<file path="src/rtl/led_seq_ctrl.sv">
// LED bank sequencer: programmable step time base plus off/blink/flow/bounce mode FSM.
module led_seq_ctrl #(
  parameter int              LED_NUM = 4,
  parameter int              CNT_W   = 25,
  parameter logic [CNT_W-1:0] CNT_MAX = CNT_W'(24_999_999)
) (
  input  logic               sys_clk,
  input  logic               sys_rst_n,
  input  logic               mode_next,
  input  logic               pause,
  input  logic               cfg_valid,
  input  logic [CNT_W-1:0]   cfg_period,
  output logic               cfg_ready,
  output logic [LED_NUM-1:0] led_out,
  output logic [1:0]         mode,
  output logic               tick
);

  typedef enum logic [1:0] {
    IDLE   = 2'd0,
    BLINK  = 2'd1,
    FLOW   = 2'd2,
    BOUNCE = 2'd3
  } mode_t;

  localparam logic DIR_LEFT  = 1'b0;
  localparam logic DIR_RIGHT = 1'b1;
  localparam logic [LED_NUM-1:0] ONE_HOT0 = LED_NUM'(1);

  mode_t              state, state_nxt;
  logic [CNT_W-1:0]   cnt, cnt_nxt;
  logic [CNT_W-1:0]   period_r, period_nxt;
  logic               dir, dir_nxt;
  logic [LED_NUM-1:0] led_nxt, shifted;
  logic               tick_nxt, cfg_ready_nxt;
  logic               term, xfer;

  always_ff @(posedge sys_clk or negedge sys_rst_n) begin
    if (!sys_rst_n) begin
      state     <= IDLE;
      cnt       <= '0;
      period_r  <= CNT_MAX;
      dir       <= DIR_LEFT;
      led_out   <= '0;
      tick      <= 1'b0;
      cfg_ready <= 1'b1;
    end else begin
      state     <= state_nxt;
      cnt       <= cnt_nxt;
      period_r  <= period_nxt;
      dir       <= dir_nxt;
      led_out   <= led_nxt;
      tick      <= tick_nxt;
      cfg_ready <= cfg_ready_nxt;
    end
  end

  always_comb begin
    state_nxt     = state;
    cnt_nxt       = cnt;
    period_nxt    = period_r;
    dir_nxt       = dir;
    led_nxt       = led_out;
    shifted       = '0;
    term          = (cnt == period_r) && !pause;
    xfer          = cfg_valid && cfg_ready;
    tick_nxt      = term;

    if (mode_next) begin
      unique case (state)
        IDLE:    state_nxt = BLINK;
        BLINK:   state_nxt = FLOW;
        FLOW:    state_nxt = BOUNCE;
        default: state_nxt = IDLE;
      endcase
    end

    if (!pause) begin
      cnt_nxt = term ? '0 : cnt + CNT_W'(1);
    end
    if (xfer || mode_next) begin
      cnt_nxt = '0;
    end

    // A zero period would make every cycle terminal; the shortest step is two cycles.
    if (xfer) begin
      period_nxt = (cfg_period == '0) ? CNT_W'(1) : cfg_period;
    end

    if (mode_next) begin
      dir_nxt = DIR_LEFT;
      led_nxt = (state_nxt == FLOW || state_nxt == BOUNCE) ? ONE_HOT0 : '0;
    end else if (term) begin
      unique case (state)
        IDLE:  led_nxt = led_out;
        BLINK: led_nxt = ~led_out;
        FLOW:  led_nxt = {led_out[LED_NUM-2:0], led_out[LED_NUM-1]};
        default: begin
          if (dir == DIR_LEFT) begin
            shifted = led_out << 1;
            if (shifted[LED_NUM-1]) dir_nxt = DIR_RIGHT;
          end else begin
            shifted = led_out >> 1;
            if (shifted[0]) dir_nxt = DIR_LEFT;
          end
          led_nxt = shifted;
        end
      endcase
    end

    cfg_ready_nxt = (state_nxt == IDLE);
  end

  assign mode = state;

endmodule

</file>
<file path="config.mk">
export PLATFORM = asap7
export DESIGN_NAME = led_seq_ctrl
export DESIGN_NICKNAME = d
export VERILOG_FILES = /design/src/rtl/led_seq_ctrl.sv
export SDC_FILE = /design/constraint.sdc
export NUM_CORES = 1
export LEC_CHECK = 0
export ABC_AREA = 0
export BUFFER_PORTS_ARGS = -buffer_cell BUFx4_ASAP7_75t_R
export CORE_MARGIN = 1
export CORE_UTILIZATION = 59
export CORNER = BC
export DETAILED_ROUTE_END_ITERATION = 8
export PLACE_DENSITY = 0.82
export SLEW_MARGIN = 20
export SYNTH_ARGS = -nofsm -noshare
export SYNTH_HDL_FRONTEND = slang
export SYNTH_SLANG_ARGS = --single-unit
export TNS_END_PERCENT = 5
</file>
<file path="constraint.sdc">
# times in ps, capacitances in fF
create_clock -name sys_clk -period 290 [get_ports sys_clk]
set_input_delay 14.5 -clock sys_clk [delete_from_list [all_inputs] [get_ports sys_clk]]
set_output_delay 14.5 -clock sys_clk [all_outputs]
set_load 0.5 [all_outputs]
</file>
==> results.md, run 1 <==
- Outcome: finished clean
- First-pass GRT wire length: 1500 um
- Endpoints failing setup: 0
- DRC: 0
- # placed instances: 446
- # rows: 32
- Final WL: 917 um
- FF-to-FF Start: cnt[0]
- Initial Util: 61.1%
- Most frequent cell after synthesis: DFFASRHQNx1
- Leak Pwr: 0.0288 uW
- Ys flop type: DFFASRHQNx1
- RD Place Congestion: 0.567
- XOR/XNOR Fraction of Synth Area: 9.32%
- Skew-Pair Late Insertion Delay: 45 ps
- Fin. Hold Viols: 0
- CTS Buf Count: 9
- Synthesized area: 46.5 um^2
- Post-synth top area share: 48.1%
- Global route overflow: 0
- Reg-to-Reg End: cnt[20]
- R2R Setup Slk: 38 ps
- Drt initial violations: 53
- CTS tree: done
- Routed length on M2: 342 um
- Clock slew seen by the registers of the worst setup and hold paths: 21 ps
- Crit path to: cnt[20]
- Drt via density: 6.82
- Netlist cell types: 33
- PD cells: 17800 mW/mm^2
- Maximum VDD drop: 0.00456 V
- Largest cells by area after synthesis: DFFASRHQNx1, XOR2x2, AO21x1, NOR2x1, AND3x1
- Slew HR: 61.2%
- Height of the die: 10.9 um
- CTS Buffer Depth: 2
- Max-slew violations: 0
- Fin crit share: 87.1%
- Routed wl M4: 94 um
- Ys Warns: 1
- Max Clock Skew: 4.89 ps
- CP Capture Type: flip-flop
- Cell count of the worst reg-to-reg path: 6
- Final min period: 252 ps
- Max Clk Rate: 3960 MHz
- Mapped Avg Cell Area: 0.156 um^2
- Drt first pass iters: 3
- CP startpoint kind: flip-flop
- Simple-gate share of the synthesized area: 24.2%
- Area Growth Syn to Fin: 27.0%
- Post-synthesis adder-cell area fraction: 0%
- Number of buffers added on ports: 37
- Cts repair resizes: 0
- Setup TNS: 0 ps
- CP required: 332 ps
- Die ar.: 118 um^2
- Max Fanout on Critical Path: 25
- Vias in the first global route: 3137
- Via count: 3506
- GRT Resource Usage Total: 9.83%
- DP Worst Slack: 42.4 ps
- Mapped Cells: 298
- Largest family of logic cells by synthesized area: simple AND/OR/NAND/NOR gates
- # nets final: 476
- CP Class: reg -> reg
- Post-synth top cells: DFFASRHQNx1, AO21x1, NOR2x1, XOR2x2, AND3x1
- Crit path launch: cnt[0]
- Root Buffer: BUFx2
- Max Cap Viol: 0
- CTS sink count: 59
- H-tree Lvls: 3
- WL M3: 458 um
- Hold slack: 4.09 ps
- Critical Path AT: 295 ps
- Largest net degree at the start of global routing: 60
- #FFs+latches synth: 59
- FFs w/ async S/R, synth: 100%
- Detailed-placement wirelength estimate: 642 um
- N_diodes: 0
- Final WS setup: 37.5 ps
- Total core area: 76.0 um^2
- Hold Path Class: in -> async
- Complex-gate fraction of the synthesized area: 13.8%
- Detail Route Antenna Nets: 0
- Worst Max-Slew Pin Slew: 124 ps
- Share of cells above drive strength 1: 38.2%
- Horiz. Die Dim: 10.9 um
- Unrepaired setup endpoints after global routing: false
- Register area share after synthesis: 48.1%
- Post-synth top area cell: DFFASRHQNx1
- Non-Filler Instances: 514
- Post-DR wirelength/cell: 1.78 um
- # IOs: 38
-- logic make-up after synthesis --
family / Yosys count
AO/OA/AOI/OAI: 59
XOR/XNOR: 27
buffers and inverters: 32
flip-flops: 59
other: 1
AND/OR/NAND/NOR: 120
-- state kept, by name, indices dropped and copies added (netlist names) --
signal,count
led_out,4
cfg_ready,1
mode,2
period_r,25
dir,1
cnt,25
tick,1
-- critical path, stage by stage, from the launching register on --
cell and delay [ps]:
DFFASRHQNx1 60, XOR2x2 28, OR4x1 22, OR5x1 29, OR4x1 29, AND3x2 34
OA211x2 42
-- repair_timing --
action / 4_1_cts / 5_1_grt
setup buffers: 0 / 0
endpoints found under the hold margin: 70 / 0
hold buffers: 53 / 0
-- through the flow --
stage          util [%]  cell area [um^2]  power [uW]
2_1_floorplan         -              49.0         758
3_5_place_dp       70.6              53.7         824
5_1_grt            77.6              59.0        1080
6_report           77.6              59.0        1050
3_3_place_gp       70.6              53.7         819
4_1_cts            77.6              59.0        1050
-- report_power, final --
group	total, uW	switching (uW)	leakage (uW)	internal [uW]
sequential	427	82.0	0.00635	345
combinational	413	162	0.0214	251
clock	211	106	0.00106	105
-- layout make-up --
type / count / area (um^2)
inverter: 18 / 0.846
clock inverter: 1 / 0.0729
timing repair buffer: 93 / 7.90
multi-input combinational: 206 / 22.0
tie: 59 / 2.58
tap: 64 / 1.87
sequential: 59 / 22.4
fill: 321 / 17.0
clock buffer: 14 / 1.39
-- worst min path at each step --
stage,startpoint,endpoint,slack (ps),cells after the start
detailed placement,mode_next,dir,33,2
CTS,sys_rst_n,cnt[11],1,2
floorplan,sys_rst_n,cfg_ready,-11,0
global route,sys_rst_n,cnt[13],1,2
global placement,mode_next,dir,33,2
finish,sys_rst_n,period_r[6],4,2
-- routing by layer --
metal / track usage (%) / vias up / share of wire [%]
M1: - / 1284 / -
M2: 23.4 / 1910 / 37
M3: 19.4 / 280 / 50
M4: 2.47 / 32 / 10
M5: 2.99 / 0 / 2.4
M6: 0 / 0 / 0
M7: 0 / - / 0
-- layout by cell type, fill, tap and decap left out, types with 7 or more instances in the layout --
| master | count |
|---|---|
| AND3x1 | 18 |
| AND2x2 | 8 |
| BUFx2 | 64 |
| OR3x1 | 17 |
| NOR2x1 | 24 |
| OR2x2 | 7 |
| OA211x2 | 8 |
| TIEHIx1 | 59 |
| BUFx4 | 37 |
| INVx1 | 17 |
| XOR2x2 | 24 |
| NAND2x1 | 15 |
| AO21x1 | 25 |
| DFFASRHQNx1 | 59 |
| OAI21x1 | 12 |
| OR4x1 | 13 |
| OR5x1 | 11 |
Power figures use the tool's default switching activity.
==> run 2, diff against run 1 <==
--- a/config.mk
+++ b/config.mk
@@ -6,7 +6,7 @@
 export NUM_CORES = 1
 export LEC_CHECK = 0
 export ABC_AREA = 0
-export BUFFER_PORTS_ARGS = -buffer_cell BUFx4_ASAP7_75t_R
+export BUFFER_PORTS_ARGS = -buffer_cell BUFx2_ASAP7_75t_R
 export CORE_MARGIN = 1
 export CORE_UTILIZATION = 59
 export CORNER = BC
==> results.md, run 2 (synthesized netlist as in run 1, its figures left out) <==
- Global route overflow: 0 (unchanged)
- Setup TNS: 0 ps (unchanged)
- Outcome: finished clean (unchanged)
- Commonest non-fill, non-tap cells in the layout: BUFx2, DFFASRHQNx1, TIEHIx1 (unchanged)
- Fin. Hold Viols: 0 (unchanged)
- Root Buffer: BUFx2 (unchanged)
- Skew-Pair Late Insertion Delay: 45 ps (about the same)
- # rows: 32 (unchanged)
- Die ar.: 118 um^2 (unchanged)
- WHS Endpoint: period_r[24]
- CTS Buffer Depth: 2 (unchanged)
- Max Clock Skew: 4.41 ps (was 4.89 ps)
- Buffers and inverters on the worst path: 0 (unchanged)
- Drt via density: 6.89 (was 6.82)
- CP startpoint kind: flip-flop (unchanged)
- Reg-to-Reg End: cnt[22] (was cnt[20])
- Fin crit share: 88.7% (was 87.1%)
- CTS Hold Bufs: 56 (was 53)
- Worst Max-Slew Pin Slew: 127 ps (was 124 ps)
- H-tree Lvls: 3 (unchanged)
- Hold Path Class: in -> reg (was in -> async)
- Commonest non-fill, non-tap cell in the layout: BUFx2 (unchanged)
- Crit-path most repeated cell: OR4x1 (unchanged)
- Final WL: 987 um (was 917 um)
- CP max stage delay: 62 ps (was 60 ps)
- CTS sink count: 59 (unchanged)
- DP Worst Slack: 43.4 ps (was 42.4 ps)
- Slew HR: 60.2% (was 61.2%)
- Hold Crit Depth: 4
- Area Growth Syn to Fin: 25.4% (was 27.0%)
- Largest net degree at the start of global routing: 39 (was 60)
- DRC: 0 (unchanged)
- Max Fanout on Critical Path: 25 (unchanged)
- GRT Resource Usage Total: 10.5% (was 9.83%)
- # IOs: 38 (unchanged)
- CP Capture Type: flip-flop (unchanged)
- Clock slew seen by the registers of the worst setup and hold paths: 23 ps (was 21 ps)
- Number of buffers added on ports: 37 (unchanged)
- Critical Path AT: 295 ps (about the same)
- Post-CTS Setup Repair Bufs: 0 (unchanged)
- CTS tree: done (unchanged)
- Leak Pwr: 0.0278 uW (was 0.0288 uW)
- Crit path launch: cnt[0] (unchanged)
- CTS Buf Count: 9 (unchanged)
- Endpoints failing setup: 0 (unchanged)
- Biggest regs: cnt (25), period_r (25), led_out (4) (unchanged)
- Hold slack: 4.77 ps (was 4.09 ps)
- Max-slew violations: 0 (unchanged)
- Cts repair resizes: 0 (unchanged)
- Unrepaired setup endpoints after global routing: false (unchanged)
- Final min period: 257 ps (was 252 ps)
- Critical path's slowest cell: DFFASRHQNx1 (unchanged)
- Horiz. Die Dim: 10.9 um (unchanged)
- Detail Route Antenna Nets: 0 (unchanged)
- Max Cap Viol: 0 (unchanged)
- # nets final: 480 (was 476)
- Drt first pass iters: 4 (was 3)
- Gate family responsible for the most delay along the worst path: simple AND/OR/NAND/NOR gates (unchanged)
- PD cells: 18200 mW/mm^2 (was 17800 mW/mm^2)
- Worst-path cell chain: XOR2x2 > OR4x1 > OR5x1 > OR4x1 > AND3x2 > OA211x2 (unchanged)
- Total core area: 76.0 um^2 (unchanged)
- Vias in the first global route: 3113 (was 3137)
- Post-DR wirelength/cell: 1.91 um (was 1.78 um)
- Share of cells above drive strength 1: 38.6% (was 38.2%)
- R2R Setup Slk: 33 ps (was 38 ps)
- RD Place Congestion: 0.568 (was 0.567)
- Final WS setup: 32.8 ps (was 37.5 ps)
- Maximum VDD drop: 0.00501 V (was 0.00456 V)
- Detailed-placement wirelength estimate: 658 um (was 642 um)
- Max Clk Rate: 3890 MHz (was 3960 MHz)
- First-pass GRT wire length: 1580 um (was 1500 um)
- Cell count of the worst reg-to-reg path: 6 (unchanged)
- N_diodes: 0 (unchanged)
- Drt initial violations: 50 (was 53)
- Height of the die: 10.9 um (unchanged)
- Via count: 3564 (was 3506)
- FF-to-FF Start: cnt[0] (unchanged)
- CP required: 328 ps (was 332 ps)
- Min-delay src: cfg_period[24]
- CP Class: reg -> reg (unchanged)
- Initial Util: 61.1% (unchanged)
==> run 2: changes by cell type in the layout (fill, tap and decap cells not counted), sizes merged <==
| cell | previous run | this run |
|---|---|---|
| BUF | 107 | 110 |
==> run 2: metrics by stage <==
| step | cell area (um^2) | util, % | instances | total power (uW) |
|---|---|---|---|---|
| floorplan | 49.0 | - | 356 | 758 |
| global placement | 52.7 | 69.3 | 447 | 809 |
| detailed placement | 52.7 | 69.3 | 447 | 815 |
| CTS | 58.3 | 76.6 | 517 | 1040 |
| global route | 58.3 | 76.6 | 517 | 1090 |
| finish | 58.3 | 76.6 | 517 | 1060 |
==> run 2: worst min-delay path, stage by stage <==
cell and delay [ps]:
BUFx2 10, BUFx2 13, BUFx2 12, AO21x1 14
==> run 2: how the worst max path moves through the flow <==
| stage | endpoint | depth (start not counted) |
|---|---|---|
| 2_1_floorplan | cnt[9] | 8 |
| 3_3_place_gp | cnt[21] | 6 |
| 6_report | cnt[22] | 6 |
| 5_1_grt | cnt[22] | 6 |
| 3_5_place_dp | cnt[21] | 6 |
| 4_1_cts | cnt[22] | 6 |
==> run 2: routing by layer <==
metal  vias up  routed length (um)  GRT usage (%)
M7           -                   0              0
M6           0                   0              0
M5           0                  20           2.60
M4          26                 122           3.41
M3         315                 504           20.9
M2        1932                 340           24.3
M1        1291                   -              -
==> run 2: final cells by class <==
class / count / area (um^2)
flip-flops and latches: 59 / 22.4
multi-input cells: 206 / 22.0
fillers: 321 / 17.8
repair buffers: 97 / 7.13
tie cells: 59 / 2.58
well taps: 64 / 1.87
clock buffers: 13 / 1.41
inverters: 18 / 0.846
clock inverters: 1 / 0.0729
==> run 2: report_power, final <==
group | total (uW) | switching (uW) | internal, uW
logic | 409 | 169 | 240
clock network | 221 | 109 | 112
registers | 432 | 86.9 | 345
==> run 3, diff against run 2 <==
--- a/config.mk
+++ b/config.mk
@@ -11,9 +11,8 @@
 export CORE_UTILIZATION = 59
 export CORNER = BC
 export DETAILED_ROUTE_END_ITERATION = 8
-export PLACE_DENSITY = 0.82
+export PLACE_DENSITY_LB_ADDON = 0.3
 export SLEW_MARGIN = 20
 export SYNTH_ARGS = -nofsm -noshare
 export SYNTH_HDL_FRONTEND = slang
 export SYNTH_SLANG_ARGS = --single-unit
-export TNS_END_PERCENT = 5
==> results.md, run 3 (synthesized netlist as in run 1, its figures left out) <==
- Util after Layout: 76.7% (was 76.6%)
- CP startpoint kind: flip-flop (unchanged)
- Cts repair resizes: 0 (unchanged)
- WL M3: 507 um (was 504 um)
- H-tree Lvls: 3 (unchanged)
- Commonest non-fill, non-tap cell in the layout: BUFx2 (unchanged)
- Drt initial violations: 47 (was 50)
- Fin. Hold Viols: 0 (unchanged)
- Final min period: 255 ps (was 257 ps)
- DRC: 0 (unchanged)
- Drt via density: 7.03 (was 6.89)
- Detailed-placement wirelength estimate: 652 um (was 658 um)
- Final WL: 989 um (was 987 um)
- R2R Setup Slk: 35 ps (was 33 ps)
- CP required: 329 ps (was 328 ps)
- Die ar.: 118 um^2 (unchanged)
- Hold Crit Depth: 4 (unchanged)
- Hold Path Class: in -> reg (unchanged)
- Initial Util: 61.1% (unchanged)
- Routed length on M2: 327 um (was 340 um)
- Drt first pass iters: 4 (unchanged)
- Post-DR wirelength/cell: 1.91 um (about the same)
- Via count: 3642 (was 3564)
- Maximum VDD drop: 0.00451 V (was 0.00501 V)
- Max Clock Skew: 4.31 ps (was 4.41 ps)
- CTS tree: done (unchanged)
- Slew HR: 59.1% (was 60.2%)
- # nets final: 480 (unchanged)
- Total core area: 76.0 um^2 (unchanged)
- Global route overflow: 0 (unchanged)
- PD cells: 18000 mW/mm^2 (was 18200 mW/mm^2)
- Largest net degree at the start of global routing: 39 (unchanged)
- Outcome: finished clean (unchanged)
- Skew-Pair Late Insertion Delay: 45 ps (about the same)
- CTS Buffer Depth: 2 (unchanged)
- Leak Pwr: 0.0278 uW (unchanged)
- Max-slew violations: 0 (unchanged)
- Cell count of the worst reg-to-reg path: 6 (unchanged)
- Share of cells above drive strength 1: 38.8% (was 38.6%)
- Fill count: 317 (was 321)
- Height of the die: 10.9 um (unchanged)
- CP Capture Type: flip-flop (unchanged)
- CP Class: reg -> reg (unchanged)
- Root Buffer: BUFx2 (unchanged)
- CTS sink count: 59 (unchanged)
- Commonest non-fill, non-tap cells in the layout: BUFx2, DFFASRHQNx1, TIEHIx1 (unchanged)
- Endpoints failing setup: 0 (unchanged)
- # rows: 32 (unchanged)
- Worst Max-Slew Pin Slew: 131 ps (was 127 ps)
- N_diodes: 0 (unchanged)
- Max Fanout on Critical Path: 25 (unchanged)
- Horiz. Die Dim: 10.9 um (unchanged)
- CTS Buf Count: 9 (unchanged)
- Detail Route Antenna Nets: 0 (unchanged)
- Vias in the first global route: 3221 (was 3113)
- Area Growth Syn to Fin: 25.5% (was 25.4%)
- # IOs: 38 (unchanged)
- RD Place Congestion: 0.570 (was 0.568)
- First-pass GRT wire length: 1600 um (was 1580 um)
- Unrepaired setup endpoints after global routing: false (unchanged)
- Biggest regs: cnt (25), period_r (25), led_out (4) (unchanged)
- Setup TNS: 0 ps (unchanged)
- Fin crit share: 87.8% (was 88.7%)
- Max Cap Viol: 0 (unchanged)
- Routed wl M4: 129 um (was 122 um)
- GRT Resource Usage Total: 10.6% (was 10.5%)
- Clock slew seen by the registers of the worst setup and hold paths: 23 ps (about the same)
- Max Clk Rate: 3930 MHz (was 3890 MHz)
- Number of buffers added on ports: 37 (unchanged)
- Critical Path AT: 294 ps (was 295 ps)
==> run 3: cell count changes in the layout (fill, tap and decap cells not counted) <==
cell / change
BUFx8: -1
BUFx2: +2
BUFx3: -1
BUFx6f: +1
==> run 3: stage by stage <==
step	hold slack (ps)	cell area, um^2	instances	setup slack [ps]	total power (uW)
after floorplan	-11.3	49.0	356	57.7	758
after global placement	30.0	52.8	447	47.1	809
after detailed placement	30.4	52.8	447	42.9	815
after CTS	4.52	58.3	518	38.7	1040
after global routing	3.42	58.3	518	28.3	1080
final	5.09	58.3	518	35.3	1050
==> run 3: path summary, 6_finish.rpt <==
kind	from	end
setup / recovery	cnt[0]	cnt[22]
max in group asynchronous	sys_rst_n	period_r[12]
min in group asynchronous	sys_rst_n	period_r[18]
setup reg to reg	cnt[0]	cnt[22]
hold reg to reg	period_r[0]	period_r[0]
hold / removal	cfg_period[14]	period_r[14]
==> run 3: repair_timing <==
action / 4_1_cts / 5_1_grt
setup buffers: 0 / 0
endpoints found under the hold margin: 54 / 0
hold buffers: 56 / 0
setup endpoints to repair: 0 / 0
==> run 3: area by class of cell <==
class	count	area [um^2]	share of cell area [%]
sequential	59	22.4	38.3
multi-input combinational	206	22.0	37.8
timing repair buffer	97	7.19	12.3
tie	59	2.58	4.43
tap	64	1.87	3.20
clock buffer	14	1.39	2.38
inverter	18	0.846	1.45
clock inverter	1	0.0729	0.125
==> run 3: power by group <==
group	total (uW)	switching, uW	internal [uW]
Clock	213	108	105
Sequential	430	85.3	345
Combinational	407	167	240
==> run 3: critical path, cell delays in order (launching register included) <==
cell and delay [ps]:
DFFASRHQNx1 60, XOR2x2 28, OR4x1 22, OR5x1 29
OR4x1 29, AND3x2 34, OA211x2 43
==> run 3: metal layers <==
layer | vias up | GRT usage, % | share of wire [%]
M1 | 1292 | - | -
M2 | 1966 | 23.5 | 33
M3 | 348 | 22.1 | 51
M4 | 36 | 2.67 | 13
M5 | 0 | 3.33 | 2.4
M6 | 0 | 0 | 0
M7 | - | 0 | 0
